File: src/rtl/card_pkg.sv
// Shared definitions for the card-deck blocks: LFSR constants, FSM state
// encoding and a small helper that computes the rejection-sampling mask.
package card_pkg;

    localparam int          NUM_CARDS_DEFAULT = 52;
    localparam logic [15:0] LFSR_TAPS         = 16'hB400;
    localparam logic [15:0] LFSR_DEFAULT_SEED = 16'hACE1;

    typedef enum logic [2:0] {
        IDLE    = 3'd0,
        FILL    = 3'd1,
        PICK    = 3'd2,
        READ    = 3'd3,
        CAPTURE = 3'd4,
        WR_I    = 3'd5,
        WR_J    = 3'd6,
        DONE    = 3'd7
    } state_t;

    // Smallest all-ones mask covering v, i.e. 2^clog2(v+1)-1.
    function automatic logic [15:0] range_mask(input logic [15:0] v);
        logic [15:0] m;
        m = v;
        m = m | (m >> 1);
        m = m | (m >> 2);
        m = m | (m >> 4);
        m = m | (m >> 8);
        return m;
    endfunction

endpackage

File: src/rtl/galois_lfsr16.sv
// 16-bit right-shifting Galois LFSR with synchronous load and advance enable.
// Load has priority over advance.
module galois_lfsr16
    import card_pkg::*;
(
    input  logic        clk,
    input  logic        reset_n,
    input  logic        load,
    input  logic [15:0] load_val,
    input  logic        advance,
    output logic [15:0] q
);

    logic [15:0] q_q;
    logic [15:0] q_d;

    // Next value: load a seed, or shift right and fold in the taps when the LSB is 1.
    always_comb begin
        q_d = q_q;
        if (load) begin
            q_d = load_val;
        end else if (advance) begin
            q_d = q_q[0] ? ((q_q >> 1) ^ LFSR_TAPS) : (q_q >> 1);
        end
    end

    // State register; reset restores the default seed.
    always_ff @(posedge clk) begin
        if (!reset_n) begin
            q_q <= LFSR_DEFAULT_SEED;
        end else begin
            q_q <= q_d;
        end
    end

    assign q = q_q;

endmodule

File: src/rtl/deck_shuffler.sv
// Fills NUM_CARDS RAM slots with 0..NUM_CARDS-1, then Fisher-Yates shuffles
// them in place using rejection sampling on a Galois LFSR.
// Control: start is taken only in IDLE; busy is high from FILL through WR_J;
// done is a one-cycle pulse in DONE with busy already low.
module deck_shuffler
    import card_pkg::*;
#(
    parameter  int DATA_WIDTH    = 32,
    parameter  int ADDRESS_WIDTH = 12,
    parameter  int DECK_BASE     = 0,
    parameter  int NUM_CARDS     = NUM_CARDS_DEFAULT,
    localparam int IDX_W         = $clog2(NUM_CARDS)
) (
    input  logic                     clk,
    input  logic                     reset_n,
    input  logic                     start,
    input  logic [15:0]              seed,
    output logic                     busy,
    output logic                     done,
    output logic                     mem_wEn,
    output logic [ADDRESS_WIDTH-1:0] mem_addr,
    output logic [ADDRESS_WIDTH-1:0] mem_addr2,
    output logic [DATA_WIDTH-1:0]    mem_dataIn,
    input  logic [DATA_WIDTH-1:0]    mem_dataOut,
    input  logic [DATA_WIDTH-1:0]    mem_dataOut2
);

    localparam logic [ADDRESS_WIDTH-1:0] BASE_A = ADDRESS_WIDTH'(DECK_BASE);
    localparam logic [IDX_W-1:0]         LAST   = IDX_W'(NUM_CARDS - 1);

    state_t                  state_q, state_d;
    logic [IDX_W-1:0]        k_q, k_d;
    logic [IDX_W-1:0]        i_q, i_d;
    logic [IDX_W-1:0]        j_q, j_d;
    logic [DATA_WIDTH-1:0]   a_q, a_d;
    logic [DATA_WIDTH-1:0]   b_q, b_d;

    logic        lfsr_load;
    logic [15:0] lfsr_seed;
    logic [15:0] lfsr_q;
    logic [15:0] cand;
    logic        cand_ok;

    // A zero seed would lock the LFSR, so it is replaced by the default.
    assign lfsr_seed = (seed == 16'h0) ? LFSR_DEFAULT_SEED : seed;

    // Candidate swap partner for slot i; rejected when it lands above i.
    assign cand    = lfsr_q & range_mask(16'(i_q));
    assign cand_ok = (cand <= 16'(i_q));

    galois_lfsr16 u_lfsr (
        .clk      (clk),
        .reset_n  (reset_n),
        .load     (lfsr_load),
        .load_val (lfsr_seed),
        .advance  (busy),
        .q        (lfsr_q)
    );

    // Next-state, index updates and RAM bus drive for each phase of the shuffle.
    always_comb begin
        state_d    = state_q;
        k_d        = k_q;
        i_d        = i_q;
        j_d        = j_q;
        a_d        = a_q;
        b_d        = b_q;
        lfsr_load  = 1'b0;
        busy       = 1'b0;
        done       = 1'b0;
        mem_wEn    = 1'b0;
        mem_addr   = '0;
        mem_addr2  = '0;
        mem_dataIn = '0;
        case (state_q)
            IDLE: begin
                if (start) begin
                    lfsr_load = 1'b1;
                    k_d       = '0;
                    state_d   = FILL;
                end
            end
            FILL: begin
                busy       = 1'b1;
                mem_wEn    = 1'b1;
                mem_addr   = BASE_A + ADDRESS_WIDTH'(k_q);
                mem_dataIn = DATA_WIDTH'(k_q);
                if (k_q == LAST) begin
                    i_d     = LAST;
                    state_d = PICK;
                end else begin
                    k_d = k_q + IDX_W'(1);
                end
            end
            PICK: begin
                busy = 1'b1;
                if (cand_ok) begin
                    j_d     = IDX_W'(cand);
                    state_d = READ;
                end
            end
            READ: begin
                busy      = 1'b1;
                mem_addr  = BASE_A + ADDRESS_WIDTH'(i_q);
                mem_addr2 = BASE_A + ADDRESS_WIDTH'(j_q);
                state_d   = CAPTURE;
            end
            CAPTURE: begin
                busy    = 1'b1;
                a_d     = mem_dataOut;
                b_d     = mem_dataOut2;
                state_d = WR_I;
            end
            WR_I: begin
                busy       = 1'b1;
                mem_wEn    = 1'b1;
                mem_addr   = BASE_A + ADDRESS_WIDTH'(i_q);
                mem_dataIn = b_q;
                state_d    = WR_J;
            end
            WR_J: begin
                busy       = 1'b1;
                mem_wEn    = 1'b1;
                mem_addr   = BASE_A + ADDRESS_WIDTH'(j_q);
                mem_dataIn = a_q;
                if (i_q == IDX_W'(1)) begin
                    state_d = DONE;
                end else begin
                    i_d     = i_q - IDX_W'(1);
                    state_d = PICK;
                end
            end
            DONE: begin
                done    = 1'b1;
                state_d = IDLE;
            end
            default: state_d = IDLE;
        endcase
    end

    // State, index counters and swap latches.
    always_ff @(posedge clk) begin
        if (!reset_n) begin
            state_q <= IDLE;
            k_q     <= '0;
            i_q     <= '0;
            j_q     <= '0;
            a_q     <= '0;
            b_q     <= '0;
        end else begin
            state_q <= state_d;
            k_q     <= k_d;
            i_q     <= i_d;
            j_q     <= j_d;
            a_q     <= a_d;
            b_q     <= b_d;
        end
    end

endmodule

File: config.mk
export PLATFORM = asap7
export DESIGN_NAME = deck_shuffler
export DESIGN_NICKNAME = d
export VERILOG_FILES = /design/src/rtl/card_pkg.sv /design/src/rtl/galois_lfsr16.sv /design/src/rtl/deck_shuffler.sv
export SDC_FILE = /design/constraint.sdc
export NUM_CORES = 1
export LEC_CHECK = 0
export ABC_AREA = 1
export BUFFER_PORTS_ARGS = -buffer_cell BUFx2_ASAP7_75t_R
export CAP_MARGIN = 20
export CORE_UTILIZATION = 30
export CORNER = TC
export DETAILED_ROUTE_END_ITERATION = 8
export GPL_ROUTABILITY_DRIVEN = 0
export PLACE_DENSITY = 0.58
export RECOVER_POWER = 100
export SLEW_MARGIN = 10
export SYNTH_ARGS = -nofsm -noshare
export SYNTH_HDL_FRONTEND = slang
export SYNTH_SLANG_ARGS = --single-unit
File: constraint.sdc
# times in ps, capacitances in fF
create_clock -name clk -period 670 [get_ports clk]
set_input_delay 67 -clock clk [delete_from_list [all_inputs] [get_ports clk]]
set_output_delay 67 -clock clk [all_outputs]
set_load 2 [all_outputs]
# Word-level counts from Yosys, hierarchy flattened
# Cells that the tools add are included.
[word_totals]
regBits = 101
output_inout_bits = 59
wordCells = 65
inputBits = 83
[op_classes]
reduce_logical = 12
magnitude_cmp = 1
n_eq_ne = 14
addsub = 2
n_mux = 23
bitwise_logic = 6
[ops]
columns = ["cell", "n"]
rows = [
  ["32-bit one-hot mux with 3 select lines", 1],
  ["16-bit two-way mux", 4],
  ["6-bit two-way mux", 5],
  ["3-bit one-hot mux with 8 select lines", 1],
  ["6-bit one-hot mux with 2 select lines", 2],
  ["6-bit one-hot mux with 3 select lines", 1],
  ["16-bit by 6-bit bitwise AND with 16-bit output", 1],
  ["16-bit by 6-bit <= comparator with 1-bit output", 1],
  ["16-bit zero test", 1],
  ["3-bit == test, second input constant", 4],
  ["3-bit two-way mux", 4],
  ["2-bit != test, second input constant", 5],
  ["3-bit AND reduction", 3],
  ["6-bit by 1-bit adder with 6-bit output, second input constant", 1],
  ["3-bit by 2-bit == test with 1-bit output, second input constant", 2],
  ["6-bit by 1-bit == test with 1-bit output, second input constant", 1],
  ["6-bit == test, second input constant", 1],
  ["6-bit by 1-bit bitwise OR with 6-bit output, second input constant", 1],
  ["6-bit by 2-bit bitwise OR with 6-bit output", 1],
  ["6-bit by 4-bit bitwise OR with 6-bit output", 1],
  ["6-bit by 5-bit bitwise OR with 6-bit output", 1],
  ["2-bit nonzero test", 3],
  ["6-bit OR reduction", 1],
  ["6-bit by 1-bit subtractor with 6-bit output, second input constant", 1],
  ["7 further kinds", 11],
]

# Logic depth before layout (Yosys ltp)
# Gate-level depths: netlist of the first run.
[depth]
word_depth = 8
ltp_mapped = 10
ltp_nobuf = 9

# Modules after synthesis
# Synthesis of the first run repeated with hierarchy kept, for this count alone.
[unflattened]
cells_unflattened = 688
hier_area_um2 = 82.610
[modules_own_cells]
columns = ["mod", "instances", "area_each_um2", "seq_area_each_um2", "cells_each"]
rows = [
  ["deck_shuffler", 1, 68.643, 24.786, 578],
  ["galois_lfsr16", 1, 13.968, 4.666, 110],
]

# Worst setup path before layout of the first run
# No wires, ideal clock.
[synth_path]
path_type = "reg2out"
start = "register state_q[2]"
end = "output port mem_addr[0]"
path_buffers = 1
path_slack_ps = 362.2
path_stages_with_launch = 7
t_required_ps = 603.0
arrival_time_ps = 240.8
cell_sequence = "DFFHQNx1 INVx1 BUFx2 AND3x1 NOR2x1 INVx1 AO221x1"
[synth_between]
elab_chain_cells = 3
elab_cells_between_ends = 6
classes_between = "eq/ne: 4; mux: 1; reduce/logical: 1"
[synth_rtl]
columns = ["element", "line", "rtl"]
rows = [
  ["start: declaration", "deck_shuffler.sv:31", "state_t state_q, state_d;"],
  ["start signal: assignment", "deck_shuffler.sv:151", "state_q <= state_d;"],
  ["3-bit == test or 3-bit by 2-bit == test with 1-bit output (tied branches)", "deck_shuffler.sv:75", "case (state_q)"],
  ["2-bit OR reduction (no source line)", "-", ""],
  ["6-bit one-hot mux with 3 select lines *", "deck_shuffler.sv:75", ""],
  ["end: declaration", "deck_shuffler.sv:21", "output logic [ADDRESS_WIDTH-1:0] mem_addr,"],
]
# Every way passes the cells marked *; elsewhere a longest branch is shown, timed or not.

# Final worst setup path of the first run
[layout_path]
start = "register state_q[0]"
end = "output port mem_dataIn[2]"
[layout_between]
elab_chain_cells = 2
elab_cells_between_ends = 4
classes_between = "eq/ne: 3; mux: 1"
[layout_rtl]
columns = ["element", "line", "rtl"]
rows = [
  ["3-bit == test or 3-bit by 1-bit == test with 1-bit output (tied branches)", "deck_shuffler.sv:75", ""],
  ["32-bit one-hot mux with 3 select lines *", "deck_shuffler.sv:75", ""],
  ["end: declaration", "deck_shuffler.sv:23", "output logic [DATA_WIDTH-1:0] mem_dataIn,"],
]
# Marks and branches as above.

==> results of run 1 <==
## synthesized netlist by cell type (3+ instances only)
master | instances | area [um2]
AND2x2 | 15 | 1.31
OAI21x1 | 19 | 2.22
AND3x1 | 8 | 0.700
NOR2x2 | 3 | 0.437
NAND2x2 | 4 | 0.583
AO21x1 | 29 | 2.54
NAND2x1 | 21 | 1.84
OA21x2 | 144 | 14.7
DFFHQNx1 | 101 | 29.5
NOR2x1 | 31 | 2.71
AOI21x1 | 13 | 1.52
AND2x4 | 3 | 0.437
AO221x1 | 12 | 1.75
BUFx2 | 50 | 3.65
AOI221x1 | 8 | 1.63
XOR2x2 | 3 | 0.481
INVx1 | 99 | 4.33
AO32x1 | 27 | 3.15
OR4x1 | 6 | 0.612
## per-layer routing
layer	wire (um)	share of wire	track usage	vias to the layer above
M1	-	-	-	2265
M2	744	0.41	0.155	3108
M3	820	0.46	0.124	305
M4	140	0.078	0.0220	85
M5	96	0.053	0.0272	0
M6	0	0	0	0
M7	0	0	0	-
## critical path: stages, from the launching register on
cell	delay, ps
DFFHQNx1	81
NOR2x1	89
NAND2x1	87
NOR2x1	37
AO221x1	39
BUFx2	24
## state kept, by name, summed over array words and instances, names as in the netlist
register / count
a_q: 32
b_q: 32
u_lfsr.q: 16
i_q: 6
j_q: 6
k_q: 6
state_q: 3
## through the flow
stage / cell area, um2 / hold slack [ps] / setup slack [ps] / util / cells
CTS: 87.8 / 14.1 / 227 / 0.353 / 840
global placement: 85.9 / 62.6 / 310 / 0.346 / 824
global route: 87.5 / 10.0 / 157 / 0.352 / 840
detailed placement: 85.9 / 61.5 / 307 / 0.346 / 824
finish: 87.5 / 16.6 / 178 / 0.352 / 840
floorplan: 76.6 / 58.0 / 362 / - / 627
## where the power goes
part	internal, W	switching (W)
sequential	0.000244	0.0000262
clock	0.0000368	0.0000656
combinational	0.000116	0.000157
total	0.000397	0.000249
## cells by family (layout without fill, tap and decap cells)
kind of cell	after synthesis	count (layout)	share of synthesized area
simple gates	96	96	0.121
compound gates	257	257	0.369
buf+inv	156	253	0.112
flops	101	101	0.387
xor+xnor	5	5	0.0105
other cells	1	12	0.000574
## worst max-delay path by stage
stage	to	slack [ps]	startpoint
after floorplan	mem_addr[0]	362	state_q[2]$_SDFFE_PN0P_
after global placement	mem_addr[4]	310	state_q[2]$_SDFFE_PN0P_
after detailed placement	mem_addr[1]	307	state_q[2]$_SDFFE_PN0P_
after CTS	mem_addr[1]	227	state_q[2]$_SDFFE_PN0P_
after global routing	mem_dataIn[5]	157	state_q[0]$_SDFFE_PN0P_
final	mem_dataIn[2]	178	state_q[0]$_SDFFE_PN0P_
## area by class of cell
class | instances | share of cell area
multi-input combinational | 358 | 0.433
sequential | 101 | 0.336
timing repair buffer | 133 | 0.111
inverter | 104 | 0.0533
tap | 116 | 0.0386
clock buffer | 11 | 0.0137
clock inverter | 5 | 0.00816
tie | 12 | 0.00600
==> flow_summary.json, run 1 <==
{
  "via_per_inst": 6.86,
  "register_area_um2": 29.5,
  "postCtsSetupBuffers": 0,
  "rsz0062_at_grt": "no",
  "synth_warnings": 1,
  "cts_sinks": 101,
  "hold_path_depth": 3,
  "hp-start": "seed[15]",
  "layout_commonest_cell": "OA21x2",
  "syn-instance-count": 616,
  "setup_viol": 0,
  "htree_num_levels": 3,
  "die_area_um2": 322,
  "grt_max_degree": 65,
  "die_h_um": 17.9,
  "final.setup.tns_ps": 0,
  "finalPower_w": 0.000646,
  "synthArstFlopShare": 0,
  "cts_tree": "done",
  "syn_avg_cell_area_um2": 0.124,
  "grt_remaining_overflow": 0,
  "final.min_clock_period_ps": 492,
  "dr_total_vias": 5763,
  "startpoint_type": "flop",
  "finalWirelength_um": 1800,
  "p_leak_nw": 82.9,
  "vdd_ir_drop_max_uv": 2080,
  "outcome": "completed",
  "synth_seq_cells": 101,
  "synth-main-ff-cell": "DFFHQNx1",
  "cp_max_fo": 28,
  "end_kind": "primary output",
  "grt_util_all_layers": 0.0668,
  "drv_cap": 0,
  "r2r_start": "state_q[1]$_SDFFE_PN0P_",
  "drive_above_1_share": 0.452,
  "fin_skew_ps": 5.94,
  "num_io_pins": 142,
  "yosysSeqAreaShare": 0.387,
  "core_um2": 249,
  "reg2reg_depth": 7,
  "maxSlewHeadroom": 0.263,
  "powerDensity_mw_per_mm2": 7380,
  "tightest_slew_ps": 236,
  "syn-cell-area_um2": 76.2,
  "grt_pass1_vias": 5307,
  "cts_buffers": 9,
  "max_freq_mhz": 2030,
  "drt_first_pass_iters": 4,
  "grt_pass1_wl_um": 2730,
  "cp_data_arrival_time_ps": 425,
  "dpl.hpwl_um": 1310,
  "finalCritPeriodShare": 0.734,
  "cts_root_buf": "BUFx4",
  "final_cell_mix": "OA21x2, BUFx2, DFFHQNx1",
  "num_antenna_cells": 0,
  "cts_hold_buf": 0,
  "min_to": "u_lfsr.q[15]$_SDFFE_PN1P_",
  "start_util": 0.306,
  "crit_required_ps": 603,
  "postRouteAntennaNets": 0,
  "rrSetupSlack_ps": 214,
  "drt_iter0_drc": 131,
  "drv_slew": 0,
  "multi_input_area_um2": 37.9,
  "fill_cells": 1205,
  "synth_cell_type_count": 33,
  "hold_viol": 0,
  "cts.path.max_buffers": 2,
  "post_drt_wl_per_cell_um": 2.15,
  "die_x_um": 17.9,
  "worstSkewPairLatency_ps": 69,
  "cts_resized": 0,
  "syn_to_final_growth_pct": 14.9,
  "critical_path_class": "flop to primary output",
  "drc": 0,
  "rr_endpoint": "u_lfsr.q[0]$_SDFFE_PN1P_",
  "num-nets-final": 802,
  "clk_pin_slew_ps": 32,
  "hp-class": "input port to flop",
  "row_count": 58,
  "port_buffers": 129
}
(Power assumes the default switching activity.)
==> run 2: changes to the inputs <==
--- a/config.mk
+++ b/config.mk
@@ -5,7 +5,7 @@
 export SDC_FILE = /design/constraint.sdc
 export NUM_CORES = 1
 export LEC_CHECK = 0
-export ABC_AREA = 1
+export ABC_AREA = 0
 export BUFFER_PORTS_ARGS = -buffer_cell BUFx2_ASAP7_75t_R
 export CAP_MARGIN = 20
 export CORE_UTILIZATION = 30
==> constraint.sdc (replaced) <==
# times in ps, capacitances in fF
create_clock -name clk -period 464 [get_ports clk]
set_input_delay 46.4 -clock clk [delete_from_list [all_inputs] [get_ports clk]]
set_output_delay 46.4 -clock clk [all_outputs]
set_load 2 [all_outputs]
==> flow_summary.json, run 2 <==
{
  "worstSkewPairLatency_ps": 70,
  "tightest_slew_ps": 308,
  "cpPeakStageDelay_ps": 101,
  "p_leak_nw": 84.5,
  "outcome": "completed",
  "port_buffers": 129,
  "die_x_um": 18.2,
  "cts_hold_buf": 18,
  "yosys.area.top_type": "DFFHQNx1",
  "synth-main-ff-cell": "DFFHQNx1",
  "hold_path_depth": 2,
  "grt_use_m2": 0.162,
  "dpl.hpwl_um": 1360,
  "synthArstFlopShare": 0,
  "finalCritPeriodShare": 0.900,
  "crit_required_ps": 518,
  "cts_sinks": 101,
  "grt_pass1_wl_um": 2890,
  "syn-cell-area_um2": 79.0,
  "drive_above_1_share": 0.484,
  "min_to": "a_q[5]$_SDFFE_PN0P_",
  "clk_pin_slew_ps": 33,
  "final_cell_mix": "BUFx2, DFFHQNx1, NAND2x1",
  "finalWirelength_um": 1910,
  "synth_commonest_cells": "DFFHQNx1, NAND2x1, OA211x2",
  "syn_to_final_growth_pct": 19.4,
  "drv_slew": 0,
  "path_cells": "BUFx2, OR3x1, BUFx3, OA211x2",
  "synthTopCellsByArea": "DFFHQNx1, OA211x2, NAND2x1, OAI22x1, BUFx2",
  "start_util": 0.307,
  "drt_first_pass_iters": 4,
  "hold_viol": 0,
  "finalPower_w": 0.000563,
  "maxSlewHeadroom": 0.0374,
  "grt_util_m4": 0.0209,
  "grt_pass1_vias": 5539,
  "num_io_pins": 142,
  "cts.path.max_buffers": 2,
  "grt.busiest_layer": "M2",
  "synth_top_area_frac": 0.373,
  "post_drt_wl_per_cell_um": 2.22,
  "die_h_um": 18.2,
  "grt_max_degree": 91,
  "cts_root_buf": "BUFx4",
  "r2r_start": "state_q[2]$_SDFFE_PN0P_",
  "rr_endpoint": "a_q[6]$_SDFFE_PN0P_",
  "num_antenna_cells": 0,
  "grt_util_all_layers": 0.0688,
  "cts_resized": 0,
  "drv_cap": 0,
  "drc": 0,
  "utilization": 0.367,
  "rrSetupSlack_ps": 46,
  "place_inst": 784,
  "row_count": 59,
  "gr-usage-m3": 0.124,
  "critical_path_class": "flop to flop",
  "synth_seq_cells": 101,
  "cpMaxStageDelayCell": "DFFHQNx1",
  "final_cells": 860,
  "postCtsSetupBuffers": 0,
  "whs_ps": 5.21,
  "startpoint_type": "flop",
  "cts_buffers": 9,
  "syn-instance-count": 583,
  "synth.most_common_cell": "DFFHQNx1",
  "powerDensity_mw_per_mm2": 5980,
  "via_per_inst": 7.23,
  "hp-class": "input port to flop",
  "hp-start": "mem_dataOut[5]",
  "synth_cell_type_count": 38,
  "die_area_um2": 332,
  "final.min_clock_period_ps": 418,
  "yosysSeqAreaShare": 0.373,
  "postRouteAntennaNets": 0,
  "core_um2": 257,
  "synth_warnings": 1,
  "layout_commonest_cell": "BUFx2",
  "dr_total_vias": 6215,
  "fin_skew_ps": 6.79,
  "cp_max_fo": 90,
  "final.setup.tns_ps": 0,
  "htree_num_levels": 3,
  "cp_data_arrival_time_ps": 472,
  "vdd_ir_drop_max_uv": 1540,
  "rsz0062_at_grt": "no",
  "cts_tree": "done",
  "syn_avg_cell_area_um2": 0.135,
  "reg2reg_depth": 4,
  "drt_iter0_drc": 159,
  "max_freq_mhz": 2390,
  "end_kind": "flop",
  "grt_remaining_overflow": 0,
  "num-nets-final": 820,
  "setup_viol": 0
}
run 2: cell count changes after synthesis, moves of 19 or more:
cell / before / now
INVx1: 99 / 29
NOR2x1: 31 / 12
OA211x2: 1 / 76
OA21x2: 144 / 14
NAND2x1: 21 / 83
OAI22x1: 0 / 38
AO32x1: 27 / 1
run 2: how the worst max path moves through the flow:
stage | startpoint | endpoint | slack [ps] | depth (start not counted)
floorplan | state_q[1]$_SDFFE_PN0P_ | mem_dataIn[22] | 181 | 6
global route | state_q[0]$_SDFFE_PN0P_ | mem_dataIn[5] | 38 | 5
CTS | state_q[0]$_SDFFE_PN0P_ | mem_addr[1] | 62 | 5
finish | state_q[2]$_SDFFE_PN0P_ | a_q[6]$_SDFFE_PN0P_ | 46 | 4
global placement | state_q[2]$_SDFFE_PN0P_ | b_q[7]$_SDFFE_PN0P_ | 139 | 5
detailed placement | state_q[2]$_SDFFE_PN0P_ | b_q[7]$_SDFFE_PN0P_ | 137 | 5
run 2: cell families after synthesis:
group                     count (synthesis)  share of synthesized area
AOI/OAI and AO/OA                       204                      0.327
xor gates and xnor gates                  6                     0.0122
buffers and inverters                    98                     0.0866
DFF                                     101                      0.373
other                                     1                   0.000554
and+or+nand+nor                         173                      0.201
run 2: layout make-up:
cell class | instances | area [um2]
clock buffer | 9 | 0.919
clock inverter | 7 | 1.44
fill | 1230 | 163
inverter | 29 | 1.27
multi-input combinational | 383 | 42.5
sequential | 101 | 29.5
tap | 118 | 3.44
tie | 12 | 0.525
timing repair buffer | 201 | 14.8
run 2: power by group:
group | switching (W) | internal, W | total [W]
sequential | 0.0000160 | 0.000279 | 0.000295
combinational | 0.0000548 | 0.0000588 | 0.000114
clock | 0.000107 | 0.0000478 | 0.000155
total | 0.000178 | 0.000385 | 0.000563
run 2: per-layer routing:
metal	wire, um	vias to the layer above
M5	121	0
M6	0	0
M2	773	3367
M3	865	345
M1	-	2396
M7	0	-
M4	151	107
run 2: metrics by stage:
step / setup slack, ps / cell area [um2]
after global routing: 38.1 / 94.3
after global placement: 139 / 87.9
after floorplan: 181 / 79.4
after CTS: 62.0 / 91.6
final: 46.2 / 94.3
after detailed placement: 137 / 87.9
run 2: worst max-delay path, delay by kind of cell (launching register included):
kind / cells / cell delay (ps)
simple gates: 1 / 30
compound gates: 1 / 63
flops: 1 / 101
buf+inv: 2 / 154
==> run 3: changes to the inputs <==
--- a/config.mk
+++ b/config.mk
@@ -12,7 +12,7 @@
 export CORNER = TC
 export DETAILED_ROUTE_END_ITERATION = 8
 export GPL_ROUTABILITY_DRIVEN = 0
-export PLACE_DENSITY = 0.58
+export PLACE_DENSITY = 0.6
 export RECOVER_POWER = 100
 export SLEW_MARGIN = 10
 export SYNTH_ARGS = -nofsm -noshare
==> flow_summary.json, run 3 (synthesized netlist as in run 2, its figures left out) <==
{
  "outcome": "complete, but fails checks",
  "violations": "slew limit",
  "num-nets-final": 821,
  "drv_cap": 0,
  "combPwrFrac": 0.193,
  "netSwitchingFraction": 0.311,
  "fin_skew_ps": 5.65,
  "register_area_um2": 29.5,
  "num_antenna_cells": 0,
  "final_cell_mix": "BUFx2, DFFHQNx1, NAND2x1",
  "grt_pass1_vias": 5605,
  "finalWirelength_um": 1940,
  "timing.critical_path.buf_inv": 2,
  "post_drt_wl_per_cell_um": 2.26,
  "grt_util_all_layers": 0.0687,
  "final_cells": 861,
  "cp_data_arrival_time_ps": 505,
  "core_um2": 257,
  "critical_path_class": "flop to flop",
  "grt_max_degree": 130,
  "cp_max_fo": 129,
  "final.setup.tns_ps": 0,
  "clk_pin_slew_ps": 35,
  "dr_total_vias": 6131,
  "multi_input_area_um2": 42.6,
  "hp-class": "input port to flop",
  "final.min_clock_period_ps": 450,
  "hold_viol": 0,
  "max_freq_mhz": 2220,
  "drt_first_pass_iters": 4,
  "rsz0062_at_grt": "no",
  "num_io_pins": 142,
  "die_x_um": 18.2,
  "worstSkewPairLatency_ps": 70,
  "cts_tree": "done",
  "die_area_um2": 332,
  "powerDensity_mw_per_mm2": 6230,
  "drv_slew": 117,
  "intPower_w": 0.000408,
  "layout_commonest_cell": "BUFx2",
  "cpMaxStageDelayCell": "DFFHQNx1",
  "tightest_slew_ps": 352,
  "drive_above_1_share": 0.486,
  "p_clk_frac": 0.309,
  "port_buffers": 129,
  "drc": 0,
  "finalCritPeriodShare": 0.970,
  "setup_viol": 0,
  "drt_iter0_drc": 180,
  "critical-path-top-delay-family": "buffers and inverters",
  "p_seq_frac": 0.498,
  "grt_remaining_overflow": 0,
  "grt_pass1_wl_um": 2900,
  "postRouteAntennaNets": 0,
  "end_kind": "flop",
  "dpl.hpwl_um": 1370,
  "place_inst": 781,
  "cts_sinks": 101,
  "vdd_ir_drop_max_uv": 1730,
  "syn_to_final_growth_pct": 20.4,
  "cts_buffers": 9,
  "start_util": 0.307,
  "p_sw_w": 0.000184,
  "die_h_um": 18.2,
  "cpPeakStageDelay_ps": 106,
  "cts.path.max_buffers": 2,
  "cts_root_buf": "BUFx4",
  "htree_num_levels": 3,
  "row_count": 59,
  "postCtsSetupBuffers": 0,
  "fill_cells": 1261,
  "crit_required_ps": 519,
  "via_per_inst": 7.12,
  "maxSlewHeadroom": -0.100,
  "p_leak_nw": 85.3,
  "path_cells": "INVx1, OR3x1, BUFx4, NAND2x1, OA211x2",
  "startpoint_type": "flop"
}
run 3: cell types whose count changed in the layout (fill, tap and decap cells not counted), moves of 2 or more:
cell / before / now
CKINVDCx10: 0 / 2
BUFx2: 193 / 197
INVx3: 2 / 0
BUFx3: 8 / 4
run 3: layer usage:
metal,track usage,vias to the layer above,wire (um)
M1,-,2398,-
M2,0.160,3306,772
M3,0.126,320,922
M4,0.0235,107,157
M5,0.0300,0,91
M6,0,0,0
M7,0,-,0
run 3: what timing repair did:
action	4_1_cts	5_1_grt
hold buffers	42	22
endpoints found under the setup margin	0	0
gates resized for setup	0	0
endpoints found under the hold margin	42	22
run 3: power by group through the flow:
| stage | clock, W | combinational (W) | sequential [W] |
|---|---|---|---|
| 2_1_floorplan | 0 | 0.0000920 | 0.000301 |
| 3_3_place_gp | 0 | 0.000104 | 0.000307 |
| 3_5_place_dp | 0 | 0.000104 | 0.000307 |
| 4_1_cts | 0.000187 | 0.000111 | 0.000295 |
| 5_1_grt | 0.000194 | 0.000120 | 0.000296 |
| 6_report | 0.000183 | 0.000114 | 0.000295 |
run 3: worst register-to-register path: stages, from the launching register on:
cell and delay [ps]:
DFFHQNx1 106, INVx1 64, OR3x1 43, BUFx4 77
NAND2x1 113, OA211x2 34
run 3: final timing paths:
check	start	endpoint	slack (ps)	cells after the start
setup / recovery	state_q[1]$_SDFFE_PN0P_	a_q[30]$_SDFFE_PN0P_	14	5
hold / removal	seed[10]	u_lfsr.q[10]$_SDFFE_PN1P_	14	3
setup reg to reg	state_q[1]$_SDFFE_PN0P_	a_q[30]$_SDFFE_PN0P_	14	5
hold reg to reg	u_lfsr.q[9]$_SDFFE_PN0P_	u_lfsr.q[9]$_SDFFE_PN0P_	57	1
run 3: area by class of cell:
type | count | share of cell area
multi-input combinational | 383 | 0.448
sequential | 101 | 0.310
timing repair buffer | 202 | 0.156
tap | 118 | 0.0362
clock inverter | 6 | 0.0170
clock buffer | 10 | 0.0143
inverter | 29 | 0.0133
tie | 12 | 0.00552
run 3: per-stage QoR:
step | worst slack [ps] | power (W) | hold slack (ps) | util | instance area [um2]
2_1_floorplan | 181 | 0.000393 | 55.4 | - | 79.4
3_3_place_gp | 111 | 0.000411 | 57.4 | 0.341 | 87.7
6_report | 13.9 | 0.000592 | 14.2 | 0.370 | 95.1
5_1_grt | 1.55 | 0.000610 | 8.74 | 0.370 | 95.1
4_1_cts | 19.7 | 0.000593 | 0.183 | 0.364 | 93.7
3_5_place_dp | 102 | 0.000411 | 57.7 | 0.341 | 87.7
